Note: the PDK is modified. The flow below ran on ASAP7 with modified .lib files, in which the cells' delays, pin capacitances and power were randomly rescaled. The results are therefore not those of the original ASAP7. The other PDK files (.lef, .gds, wire RC) are unchanged.

[src/rtl/sat_counter.sv]
// sat_counter: saturating up-counter with a clear that applies before the same-cycle increment
//   clk, rst : clock and synchronous active-high reset
//   clr_i    : clear to zero (the increment of the same cycle still applies)
//   inc_i    : increment by one, holding at all-ones
//   cnt_o    : count value
module sat_counter #(
   parameter int W = 16
) (
   input  logic         clk,
   input  logic         rst,
   input  logic         clr_i,
   input  logic         inc_i,
   output logic [W-1:0] cnt_o
);
   logic [W-1:0] cnt_q, cnt_d, base;
   always_comb begin
      base  = clr_i ? '0 : cnt_q;
      cnt_d = (inc_i && base != '1) ? base + 1'b1 : base;
   end
   always_ff @(posedge clk) cnt_q <= rst ? '0 : cnt_d;
   assign cnt_o = cnt_q;
endmodule

[config.mk]
export PLATFORM = asap7
export DESIGN_NAME = sat_counter
export DESIGN_NICKNAME = d
export VERILOG_FILES = /design/src/rtl/sat_counter.sv
export SDC_FILE = /design/constraint.sdc
export NUM_CORES = 1
export LEC_CHECK = 0
export ABC_AREA = 1
export BUFFER_PORTS_ARGS = -buffer_cell BUFx2_ASAP7_75t_R
export CORE_ASPECT_RATIO = 0.8
export CORE_MARGIN = 1.2
export CORE_UTILIZATION = 40
export CORNER = TC
export CTS_CLUSTER_DIAMETER = 50
export DETAILED_ROUTE_END_ITERATION = 10
export GPL_TIMING_DRIVEN = 0
export PLACE_DENSITY = 0.7
export SLEW_MARGIN = 5
export SYNTH_ARGS = -nofsm -noshare
export SYNTH_HDL_FRONTEND = slang
export SYNTH_SLANG_ARGS = --single-unit
export TC_NLDM_LIB_FILES = /design/modified/asap7sc7p5t_AO_RVT_TT_nldm_211120.lib /design/modified/asap7sc7p5t_INVBUF_RVT_TT_nldm_220122.lib /design/modified/asap7sc7p5t_OA_RVT_TT_nldm_211120.lib /design/modified/asap7sc7p5t_SIMPLE_RVT_TT_nldm_211120.lib /design/modified/asap7sc7p5t_SEQ_RVT_TT_nldm_220123.lib
[constraint.sdc]
# times in ps, capacitances in fF
create_clock -name clk -period 182 [get_ports clk]
set_input_delay 36.4 -clock clk [delete_from_list [all_inputs] [get_ports clk]]
set_output_delay 36.4 -clock clk [all_outputs]
set_load 2 [all_outputs]
[asap7_excerpts/config.mk]
# Excerpt of asap7/config.mk
# The design's config.mk overrides what is set with ?=.
export DONT_USE_CELLS          = *x1p*_ASAP7* *xp*_ASAP7*
export DONT_USE_CELLS          += SDF* ICG*
export MIN_ROUTING_LAYER       ?= M2
export MIN_CLK_ROUTING_LAYER   ?= M4
export MAX_ROUTING_LAYER       ?= M7
[asap7_excerpts/tech.lef]
# Excerpt of asap7/lef/asap7_tech_1x_201209.lef
LAYER M2
  TYPE ROUTING ;
  DIRECTION HORIZONTAL ;
  WIDTH 0.018 ;
  PITCH 0.045 0.036 ;
END M2
LAYER M3
  TYPE ROUTING ;
  DIRECTION VERTICAL ;
  PITCH 0.036 ;
  WIDTH 0.018 ;
END M3
LAYER M4
  TYPE ROUTING ;
  DIRECTION HORIZONTAL ;
  PITCH 0.048 ;
  WIDTH 0.024 ;
END M4
LAYER M5
  TYPE ROUTING ;
  DIRECTION VERTICAL ;
  PITCH 0.048 ;
  WIDTH 0.024 ;
END M5
LAYER M6
  TYPE ROUTING ;
  DIRECTION HORIZONTAL ;
  PITCH 0.064 ;
  WIDTH 0.032 ;
END M6
LAYER M7
  TYPE ROUTING ;
  DIRECTION VERTICAL ;
  PITCH 0.064 ;
  WIDTH 0.032 ;
  TYPE ROUTING ;
  DIRECTION VERTICAL ;
END M7
# Excerpt of asap7/lef/asap7sc7p5t_28_R_1x_220121a.lef
SITE asap7sc7p5t
  CLASS CORE ;
  SIZE 0.054 BY 0.270 ;
END asap7sc7p5t
[asap7_excerpts/setRC.tcl]
# Excerpt of asap7/setRC.tcl
# kohm/um and fF/um, for estimates until the routed wires are extracted.
set_layer_rc -layer M2 -resistance 4.62311E-02 -capacitance 1.84542E-01
set_layer_rc -layer M3 -resistance 3.63251E-02 -capacitance 1.53955E-01
set_layer_rc -layer M4 -resistance 2.03083E-02 -capacitance 1.89434E-01
set_layer_rc -layer M5 -resistance 1.93005E-02 -capacitance 1.71593E-01
set_layer_rc -layer M6 -resistance 1.18619E-02 -capacitance 1.76146E-01
set_layer_rc -layer M7 -resistance 1.25311E-02 -capacitance 1.47030E-01
set_wire_rc -signal -resistance 3.23151E-02 -capacitance 1.73323E-01
set_wire_rc -clock -resistance 5.13971E-02 -capacitance 1.44549E-01
[asap7_excerpts/modified/cells.lib]
/* Modified .lib (not the original ASAP7 values) */
/* Excerpt of the modified library that the flow read. It holds, for a selection of cell families,
   the type with the most instances after synthesis. It also covers part of the worst setup path
   after synthesis. Delay tables are given for some arcs of that path, cut to the rows and columns
   near its slews and loads. Further tables are examples, with their first few index points only.
   All files have the units and conditions of the first. Other cells, attributes and tables are
   omitted. */
/* /design/modified/asap7sc7p5t_AO_RVT_TT_nldm_211120.lib (modified) */
library (asap7sc7p5t_AO_RVT_TT_nldm_211120) {
  delay_model : table_lookup;
  capacitive_load_unit (1,ff);
  leakage_power_unit : "1pW";
  time_unit : "1ps";
  voltage_unit : "1V";
  nom_voltage : 0.7;
  lu_table_template (delay_template_7x7_x1) {
    variable_1 : input_net_transition;
    variable_2 : total_output_net_capacitance;
  }
  power_lut_template (power_template_7x7_x1) {
    variable_1 : input_transition_time;
    variable_2 : total_output_net_capacitance;
  }
  cell (AO21x1_ASAP7_75t_R) {
    area : 0.08748;
    pin (Y) {
      direction : output;
      function : "(A1 * A2) + (B)";
      timing () {
        related_pin : "A1";
        timing_sense : positive_unate;
        timing_type : combinational;
        cell_fall (delay_template_7x7_x1) {
          index_1 ("10, 20, 40");
          index_2 ("0.72, 1.44, 2.88");
          values ( \
            "14.6063, 16.705, 20.3405", \
            "16.8548, 18.9455, 22.5831", \
            "20.6445, 22.8064, 26.4934" \
          );
        }
      }
    }
    pin (A1) {
      direction : input;
      capacitance : 0.739513;
    }
    pin (A2) {
      direction : input;
      capacitance : 0.758127;
    }
    pin (B) {
      direction : input;
      capacitance : 0.75908;
    }
  }
  cell (AOI21x1_ASAP7_75t_R) {
    area : 0.11664;
    leakage_power () {
      value : 81.2538;
    }
    pin (Y) {
      direction : output;
      function : "(!A1 * !B) + (!A2 * !B)";
      timing () {
        related_pin : "A1";
        timing_sense : negative_unate;
        timing_type : combinational;
        cell_fall (delay_template_7x7_x1) {
          index_1 ("5, 10");
          index_2 ("2.88, 5.76");
          values ( \
            "9.85313, 15.5318", \
            "10.9417, 16.6176" \
          );
        }
      }
      internal_power () {
        related_pin : "B";
        when : "(!A1 * !A2)";
        rise_power (power_template_7x7_x1) {
          index_1 ("5, 10");
          index_2 ("0.36, 0.72, 1.44");
          values ( \
            "0.240974, 0.244724, 0.249299", \
            "0.235516, 0.24018, 0.244399" \
          );
        }
      }
    }
    pin (A1) {
      direction : input;
      capacitance : 1.47965;
    }
    pin (A2) {
      direction : input;
      capacitance : 1.28117;
    }
    pin (B) {
      direction : input;
      capacitance : 1.50871;
    }
  }
}
/* /design/modified/asap7sc7p5t_INVBUF_RVT_TT_nldm_220122.lib (modified) */
library (asap7sc7p5t_INVBUF_RVT_TT_nldm_211120) {
  lu_table_template (delay_template_7x7_x1) {
    variable_1 : input_net_transition;
    variable_2 : total_output_net_capacitance;
  }
  cell (BUFx2_ASAP7_75t_R) {
    area : 0.0729;
    leakage_power () {
      value : 75.0343;
    }
    pin (Y) {
      direction : output;
      function : "A";
    }
    pin (A) {
      direction : input;
      capacitance : 0.598392;
    }
  }
  cell (BUFx6f_ASAP7_75t_R) {
    area : 0.1458;
    pin (Y) {
      direction : output;
      function : "A";
      timing () {
        related_pin : "A";
        timing_sense : positive_unate;
        timing_type : combinational;
        cell_fall (delay_template_7x7_x1) {
          index_1 ("5, 10, 20, 40");
          index_2 ("5.76, 11.52, 23.04");
          values ( \
            "12.3109, 14.8676, 19.4312", \
            "13.5566, 16.1184, 20.6891", \
            "15.9657, 18.5278, 23.0875", \
            "20.1296, 22.7807, 27.3778" \
          );
        }
      }
    }
    pin (A) {
      direction : input;
      capacitance : 1.34721;
    }
  }
  cell (INVx1_ASAP7_75t_R) {
    area : 0.04374;
    leakage_power () {
      value : 29.1605;
    }
    pin (Y) {
      direction : output;
      function : "!A";
    }
    pin (A) {
      direction : input;
      capacitance : 0.700519;
    }
  }
  cell (INVx2_ASAP7_75t_R) {
    area : 0.05832;
    pin (Y) {
      direction : output;
      function : "!A";
      timing () {
        related_pin : "A";
        timing_sense : negative_unate;
        timing_type : combinational;
        cell_rise (delay_template_7x7_x1) {
          index_1 ("10, 20, 40");
          index_2 ("1.44, 2.88");
          values ( \
            "6.29231, 8.50242", \
            "8.41373, 11.2626", \
            "11.3004, 15.2635" \
          );
        }
      }
    }
    pin (A) {
      direction : input;
      capacitance : 1.34788;
    }
  }
}
/* /design/modified/asap7sc7p5t_OA_RVT_TT_nldm_211120.lib (modified) */
library (asap7sc7p5t_OA_RVT_TT_nldm_211120) {
  lu_table_template (delay_template_7x7_x1) {
    variable_1 : input_net_transition;
    variable_2 : total_output_net_capacitance;
  }
  cell (OAI21x1_ASAP7_75t_R) {
    area : 0.11664;
    leakage_power () {
      value : 93.857;
    }
    pin (Y) {
      direction : output;
      function : "(!A1 * !A2) + (!B)";
      timing () {
        related_pin : "A1";
        timing_sense : negative_unate;
        timing_type : combinational;
        cell_rise (delay_template_7x7_x1) {
          index_1 ("5, 10");
          index_2 ("0.72, 1.44, 2.88");
          values ( \
            "8.88518, 11.336, 16.2", \
            "10.1898, 12.6652, 17.5599" \
          );
        }
      }
    }
    pin (A1) {
      direction : input;
      capacitance : 1.21252;
    }
    pin (A2) {
      direction : input;
      capacitance : 1.03822;
    }
    pin (B) {
      direction : input;
      capacitance : 1.36325;
    }
  }
}
/* /design/modified/asap7sc7p5t_SIMPLE_RVT_TT_nldm_211120.lib (modified) */
library (asap7sc7p5t_SIMPLE_RVT_TT_nldm_211120) {
  lu_table_template (delay_template_7x7_x1) {
    variable_1 : input_net_transition;
    variable_2 : total_output_net_capacitance;
  }
  power_lut_template (power_template_7x7_x1) {
    variable_1 : input_transition_time;
    variable_2 : total_output_net_capacitance;
  }
  cell (AND2x2_ASAP7_75t_R) {
    area : 0.08748;
    leakage_power () {
      value : 83.8802;
    }
    pin (Y) {
      direction : output;
      function : "(A * B)";
    }
    pin (A) {
      direction : input;
      capacitance : 0.647657;
    }
    pin (B) {
      direction : input;
      capacitance : 0.705271;
    }
  }
  cell (AND3x2_ASAP7_75t_R) {
    area : 0.10206;
    pin (Y) {
      direction : output;
      function : "(A * B * C)";
      timing () {
        related_pin : "C";
        timing_sense : positive_unate;
        timing_type : combinational;
        cell_rise (delay_template_7x7_x1) {
          index_1 ("5, 10, 20, 40");
          index_2 ("5.76, 11.52");
          values ( \
            "27.8122, 36.4329", \
            "28.5032, 37.1334", \
            "29.7375, 38.3615", \
            "32.0057, 40.6505" \
          );
        }
      }
    }
    pin (A) {
      direction : input;
      capacitance : 0.791214;
    }
    pin (B) {
      direction : input;
      capacitance : 0.738079;
    }
    pin (C) {
      direction : input;
      capacitance : 0.782713;
    }
  }
  cell (NAND2x1_ASAP7_75t_R) {
    area : 0.08748;
    leakage_power () {
      value : 40.1436;
    }
    pin (Y) {
      direction : output;
      function : "(!A) + (!B)";
      timing () {
        related_pin : "A";
        timing_sense : negative_unate;
        timing_type : combinational;
        cell_rise (delay_template_7x7_x1) {
          index_1 ("5, 10, 20");
          index_2 ("0.72, 1.44");
          values ( \
            "9.13185, 11.7403", \
            "10.6414, 13.3355", \
            "13.8606, 16.504" \
          );
        }
      }
    }
    pin (A) {
      direction : input;
      capacitance : 1.0991;
    }
    pin (B) {
      direction : input;
      capacitance : 1.09927;
    }
  }
  cell (NOR2x1_ASAP7_75t_R) {
    area : 0.08748;
    leakage_power () {
      value : 54.9821;
    }
    pin (Y) {
      direction : output;
      function : "(!A * !B)";
      internal_power () {
        related_pin : "B";
        rise_power (power_template_7x7_x1) {
          index_1 ("5, 10");
          index_2 ("0.72, 1.44");
          values ( \
            "0.298786, 0.304642", \
            "0.289314, 0.298324" \
          );
        }
      }
    }
    pin (A) {
      direction : input;
      capacitance : 1.04141;
    }
    pin (B) {
      direction : input;
      capacitance : 1.05787;
    }
  }
  cell (NOR2x2_ASAP7_75t_R) {
    area : 0.1458;
    pin (Y) {
      direction : output;
      function : "(!A * !B)";
      timing () {
        related_pin : "A";
        timing_sense : negative_unate;
        timing_type : combinational;
        cell_rise (delay_template_7x7_x1) {
          index_1 ("10, 20");
          index_2 ("1.44, 2.88, 5.76");
          values ( \
            "7.76165, 9.82725, 13.8853", \
            "9.4496, 11.7567, 15.8454" \
          );
        }
      }
    }
    pin (A) {
      direction : input;
      capacitance : 2.00802;
    }
    pin (B) {
      direction : input;
      capacitance : 2.13286;
    }
  }
}
/* /design/modified/asap7sc7p5t_SEQ_RVT_TT_nldm_220123.lib (modified) */
library (asap7sc7p5t_SEQ_RVT_TT_nldm_220123) {
  lu_table_template (delay_template_7x7) {
    variable_1 : input_net_transition;
    variable_2 : total_output_net_capacitance;
  }
  power_lut_template (passive_power_template_7x1) {
    variable_1 : input_transition_time;
  }
  cell (DFFHQNx1_ASAP7_75t_R) {
    area : 0.2916;
    leakage_power () {
      value : 117.166;
    }
    pin (QN) {
      direction : output;
      function : "IQN";
      timing () {
        related_pin : "CLK";
        timing_sense : non_unate;
        timing_type : rising_edge;
        cell_fall (delay_template_7x7) {
          index_1 ("5, 10");
          index_2 ("2.88, 5.76, 11.52");
          values ( \
            "52.461, 63.5204, 81.8825", \
            "54.008, 65.0677, 83.4253" \
          );
        }
      }
    }
    pin (CLK) {
      direction : input;
      capacitance : 0.560188;
      internal_power () {
        when : "(!D * !QN)";
        fall_power (passive_power_template_7x1) {
          index_1 ("5, 10");
          values ( \
            "0.510715, 0.50766" \
          );
        }
      }
    }
    pin (D) {
      direction : input;
      capacitance : 0.65941;
    }
    ff (IQN,IQNN) {
      clocked_on : "CLK";
      next_state : "!D";
    }
  }
}
Results with the modified .lib:
=== Use of the excerpt's cells after synthesis ===
{| class="wikitable"
|+ Cells by type
! library cell !! count !! total area (um^2)
|-
| INVx1 || 21 || 0.919
|-
| NOR2x1 || 17 || 1.487
|-
| DFFHQNx1 || 16 || 4.666
|-
| AOI21x1 || 13 || 1.516
|-
| AO21x1 || 13 || 1.137
|-
| AND2x2 || 9 || 0.787
|-
| NOR2x2 || 6 || 0.875
|-
| NAND2x1 || 5 || 0.437
|-
| OAI21x1 || 4 || 0.467
|-
| BUFx2 || 3 || 0.219
|-
| BUFx6f || 2 || 0.292
|-
| AND3x2 || 1 || 0.102
|-
| INVx2 || 1 || 0.058
|-
| other types (11) || 39 || 5.978
|-
| total || 150 || 18.939
|}

=== Cell delays on the worst setup path before layout ===
OpenSTA, ideal clock, no wires.

* Kind: reg2reg
* Launch clock arrival: 0.0 ps

{| class="wikitable"
|+ Arc by arc
! library cell !! timing arc !! edge in and out !! input transition (ps) !! fanout !! output load (fF) !! arc delay (ps)
|-
| DFFHQNx1 || CLK -> QN || rise -> fall || 0.0 || 3 || 3.75 || 54.3
|-
| INVx2 || A -> Y || fall -> rise || 36.0 || 2 || 2.78 || 14.2
|-
| AND3x2 || C -> Y || rise -> rise || 16.2 || 6 || 6.61 || 30.5
|-
| AND2x4 || A -> Y || rise -> rise || 25.6 || 3 || 3.84 || 17.4
|-
| AOI21x1 || A1 -> Y || rise -> fall || 9.7 || 3 || 3.42 || 12.0
|-
| BUFx6f || A -> Y || fall -> fall || 18.3 || 10 || 9.56 || 17.2
|-
| AO21x1 || A1 -> Y || fall -> fall || 10.6 || 1 || 2.01 || 18.3
|-
| NOR2x2 || A -> Y || fall -> rise || 12.7 || 1 || 0.66 || 7.1
|}

* Data arrival time: 170.9 ps
* Required time: 166.1 ps
* Slack: -4.8 ps

Results with the modified .lib:
==> impl_metrics.ini <==
[synth]
yosysUniqueCellTypes = 24
yosysWarnings = 1
synth_top_cell_by_area = DFFHQNx1
synthCells = 150
syn_area_per_cell_um2 = 0.1263
synthArstFlopShare = 0
synth_ff_type = DFFHQNx1
ys_ff_latch = 16
synth_top_area_frac = 0.2463
synth-seq-area-share = 0.2463
synth_area_leaders = DFFHQNx1 (25%), AOI21x1 (8.0%), NOR2x1 (7.9%)
syn-cell-area_um2 = 18.94
synth_nets = 154

[sta]
tightest_slew_ps = 90.99
rsz0062_at_grt = true
hold_slack_ps = 23.12
finalSetupViolations = 0
tns_ps = 0
fmax_ghz = 5.508
slew_violations = 0
period_needed_ps = 181.6
slew_headroom = 0.7156
period_share = 0.9976
hold_viol_final = 0
finalClockSkew_ps = 2.744

[pwr]
leakagePower_nw = 13.86
p_switching_w = 0.00006202
seq_power_share = 0.445
power_w = 0.0002095
p_per_area_nw_per_um2 = 8422
clkPwrFrac = 0.376
p_comb_frac = 0.179
peakVddDrop_mv = 3.810
p_int_w = 0.0001474
switching_share = 0.2961

[setup_path]
critPathRequiredTime_ps = 202
r2r_slack_ps = 0.4
crit_path_start_kind = register
worstPathArrival_ps = 202
critical_path.max_fanout = 3
end_kind = register
critical_path_class = register to register

[placement]
gp_congestion = 0.4931
placed_area_um2 = 21.56
port_buffers = 17
dpl.hpwl_um = 281.2

[job]
maxCapViolCount = 0

[routing]
wl_m4_um = 30
wirelength_um = 391
ant_nets = 0
num_vias = 1458
drc_errors = 0
wl_per_cell_um = 1.596
vias_per_cell = 5.951
wl_m3_um = 201
drt-initial-drc-count = 11
wl_m2_um = 151
drtPass1Iterations = 2

[clocking]
cts_buffer_depth = 2
h-tree-depth = 1
clk_latency_ps = 31
numCtsBuffers = 3
postCtsHoldBufs = 0
clock-sinks = 16
clk_pin_slew_ps = 24
cts-root-buf = BUFx2
tritoncts = built

[grt]
grt_overflow = 0
grt_max_degree = 11
grt_first_pass_wirelength_um = 642
grtUsageTotal = 0.05756
grt_pass1_vias = 1432

[floorplan]
dieWidth_um = 10.09
die_area_um2 = 86.34
core_area_um2 = 45.23
initial_core_util = 0.4188
die_y_um = 8.554
rows = 22
ios = 20

[layout]
fillers = 239
nets = 206
drive_gt1_frac = 0.4428
areaGrowthSynthToFinish_pct = 31.33
largest_reg_flops = 16
fin_area_um2 = 24.87
n_antenna_cell = 0

[status]
status = completed

[min_path]
min_path_type = input port to register
-- per-stage QoR --
stage          cells    util  setup slack (ps)
2_1_floorplan    150       -            0.2644
3_3_place_gp     211  0.4768            -13.73
3_5_place_dp     211  0.4768            -14.09
5_1_grt          245  0.5500            -4.477
6_report         245  0.5500            0.4320
4_1_cts          238  0.5332           -0.4624
-- worst max-delay path, cell delays in order (launching register included) --
cell	delay [ps]
DFFHQNx1	58
NOR2x1	17
AND3x4	19
AND2x4	14
AOI21x1	15
BUFx6f	15
BUFx6f	12
OAI21x1	11
AOI21x1	8
-- final timing paths --
path              startpoint         to  cells after the start
setup reg to reg    cnt_o[2]  cnt_o[10]                      8
setup / recovery    cnt_o[2]  cnt_o[10]                      8
hold / removal         inc_i   cnt_o[3]                      3
hold reg to reg     cnt_o[1]   cnt_o[1]                      3
-- area by class of cell --
| class | instances | area, um^2 | share of cell area |
|---|---|---|---|
| sequential | 16 | 4.695 | 0.1887 |
| timing repair buffer | 47 | 4.039 | 0.1624 |
| clock buffer | 4 | 0.3353 | 0.01348 |
| tap | 44 | 1.283 | 0.05158 |
| buffer | 7 | 0.8894 | 0.03576 |
| inverter | 22 | 0.9914 | 0.03986 |
| multi-input combinational | 105 | 12.64 | 0.5082 |
-- power groups by stage --
stage               registers, W  logic (W)  clock network (W)
detailed placement     0.0000972  0.0000298                  0
global route           0.0000933  0.0000388          0.0000823
floorplan              0.0000972  0.0000257                  0
CTS                    0.0000933  0.0000358          0.0000799
finish                 0.0000933  0.0000375          0.0000787
global placement       0.0000972  0.0000297                  0
-- synthesized netlist by cell type, types with 2 or more instances --
library cell  count
AOI21x1          13
NAND2x1           5
BUFx6f            2
AND2x4            3
AND3x1            8
AOI22x1           7
INVx1            21
BUFx2             3
NOR2x1           17
OAI21x1           4
NOR3x2            4
AND4x1            2
AND2x2            9
NAND2x2           2
NOR3x1            9
NOR2x2            6
AO21x1           13
DFFHQNx1         16
-- repair_timing --
item	CTS	global route
setup endpoints to repair	14	14
pin swaps	8	5
setup buffers	23	7
resized for setup	7	3
-- metal layers --
metal | GRT usage | vias to the layer above | part of all wire
M3 | 0.1217 | 75 | 0.51
M7 | 0 | - | 0
M2 | 0.1290 | 782 | 0.39
M6 | 0 | 0 | 0
M4 | 0.01047 | 10 | 0.077
M5 | 0.01525 | 0 | 0.020
M1 | - | 591 | -
-- cell families after synthesis --
kind of cell | Yosys count | share of synthesized area
DFF | 16 | 0.2463
and+or+nand+nor | 67 | 0.4273
AOI/OAI and AO/OA | 38 | 0.2279
buffers and inverters | 29 | 0.09854
-- layout by cell type, fill, tap and decap left out, types with 3 or more instances in the layout --
cell       n
AND3x1     6
DFFHQNx1  14
AO21x1    13
AOI21x1   13
OAI21x1    4
NOR2x1    17
NOR3x2     4
NAND2x1    5
BUFx2     23
AND2x2     9
BUFx3     27
NOR2x2     6
BUFx6f     5
INVx1     20
NOR3x1     9
AND2x4     3
AOI22x1    7
Power figures use the tool's default switching activity.
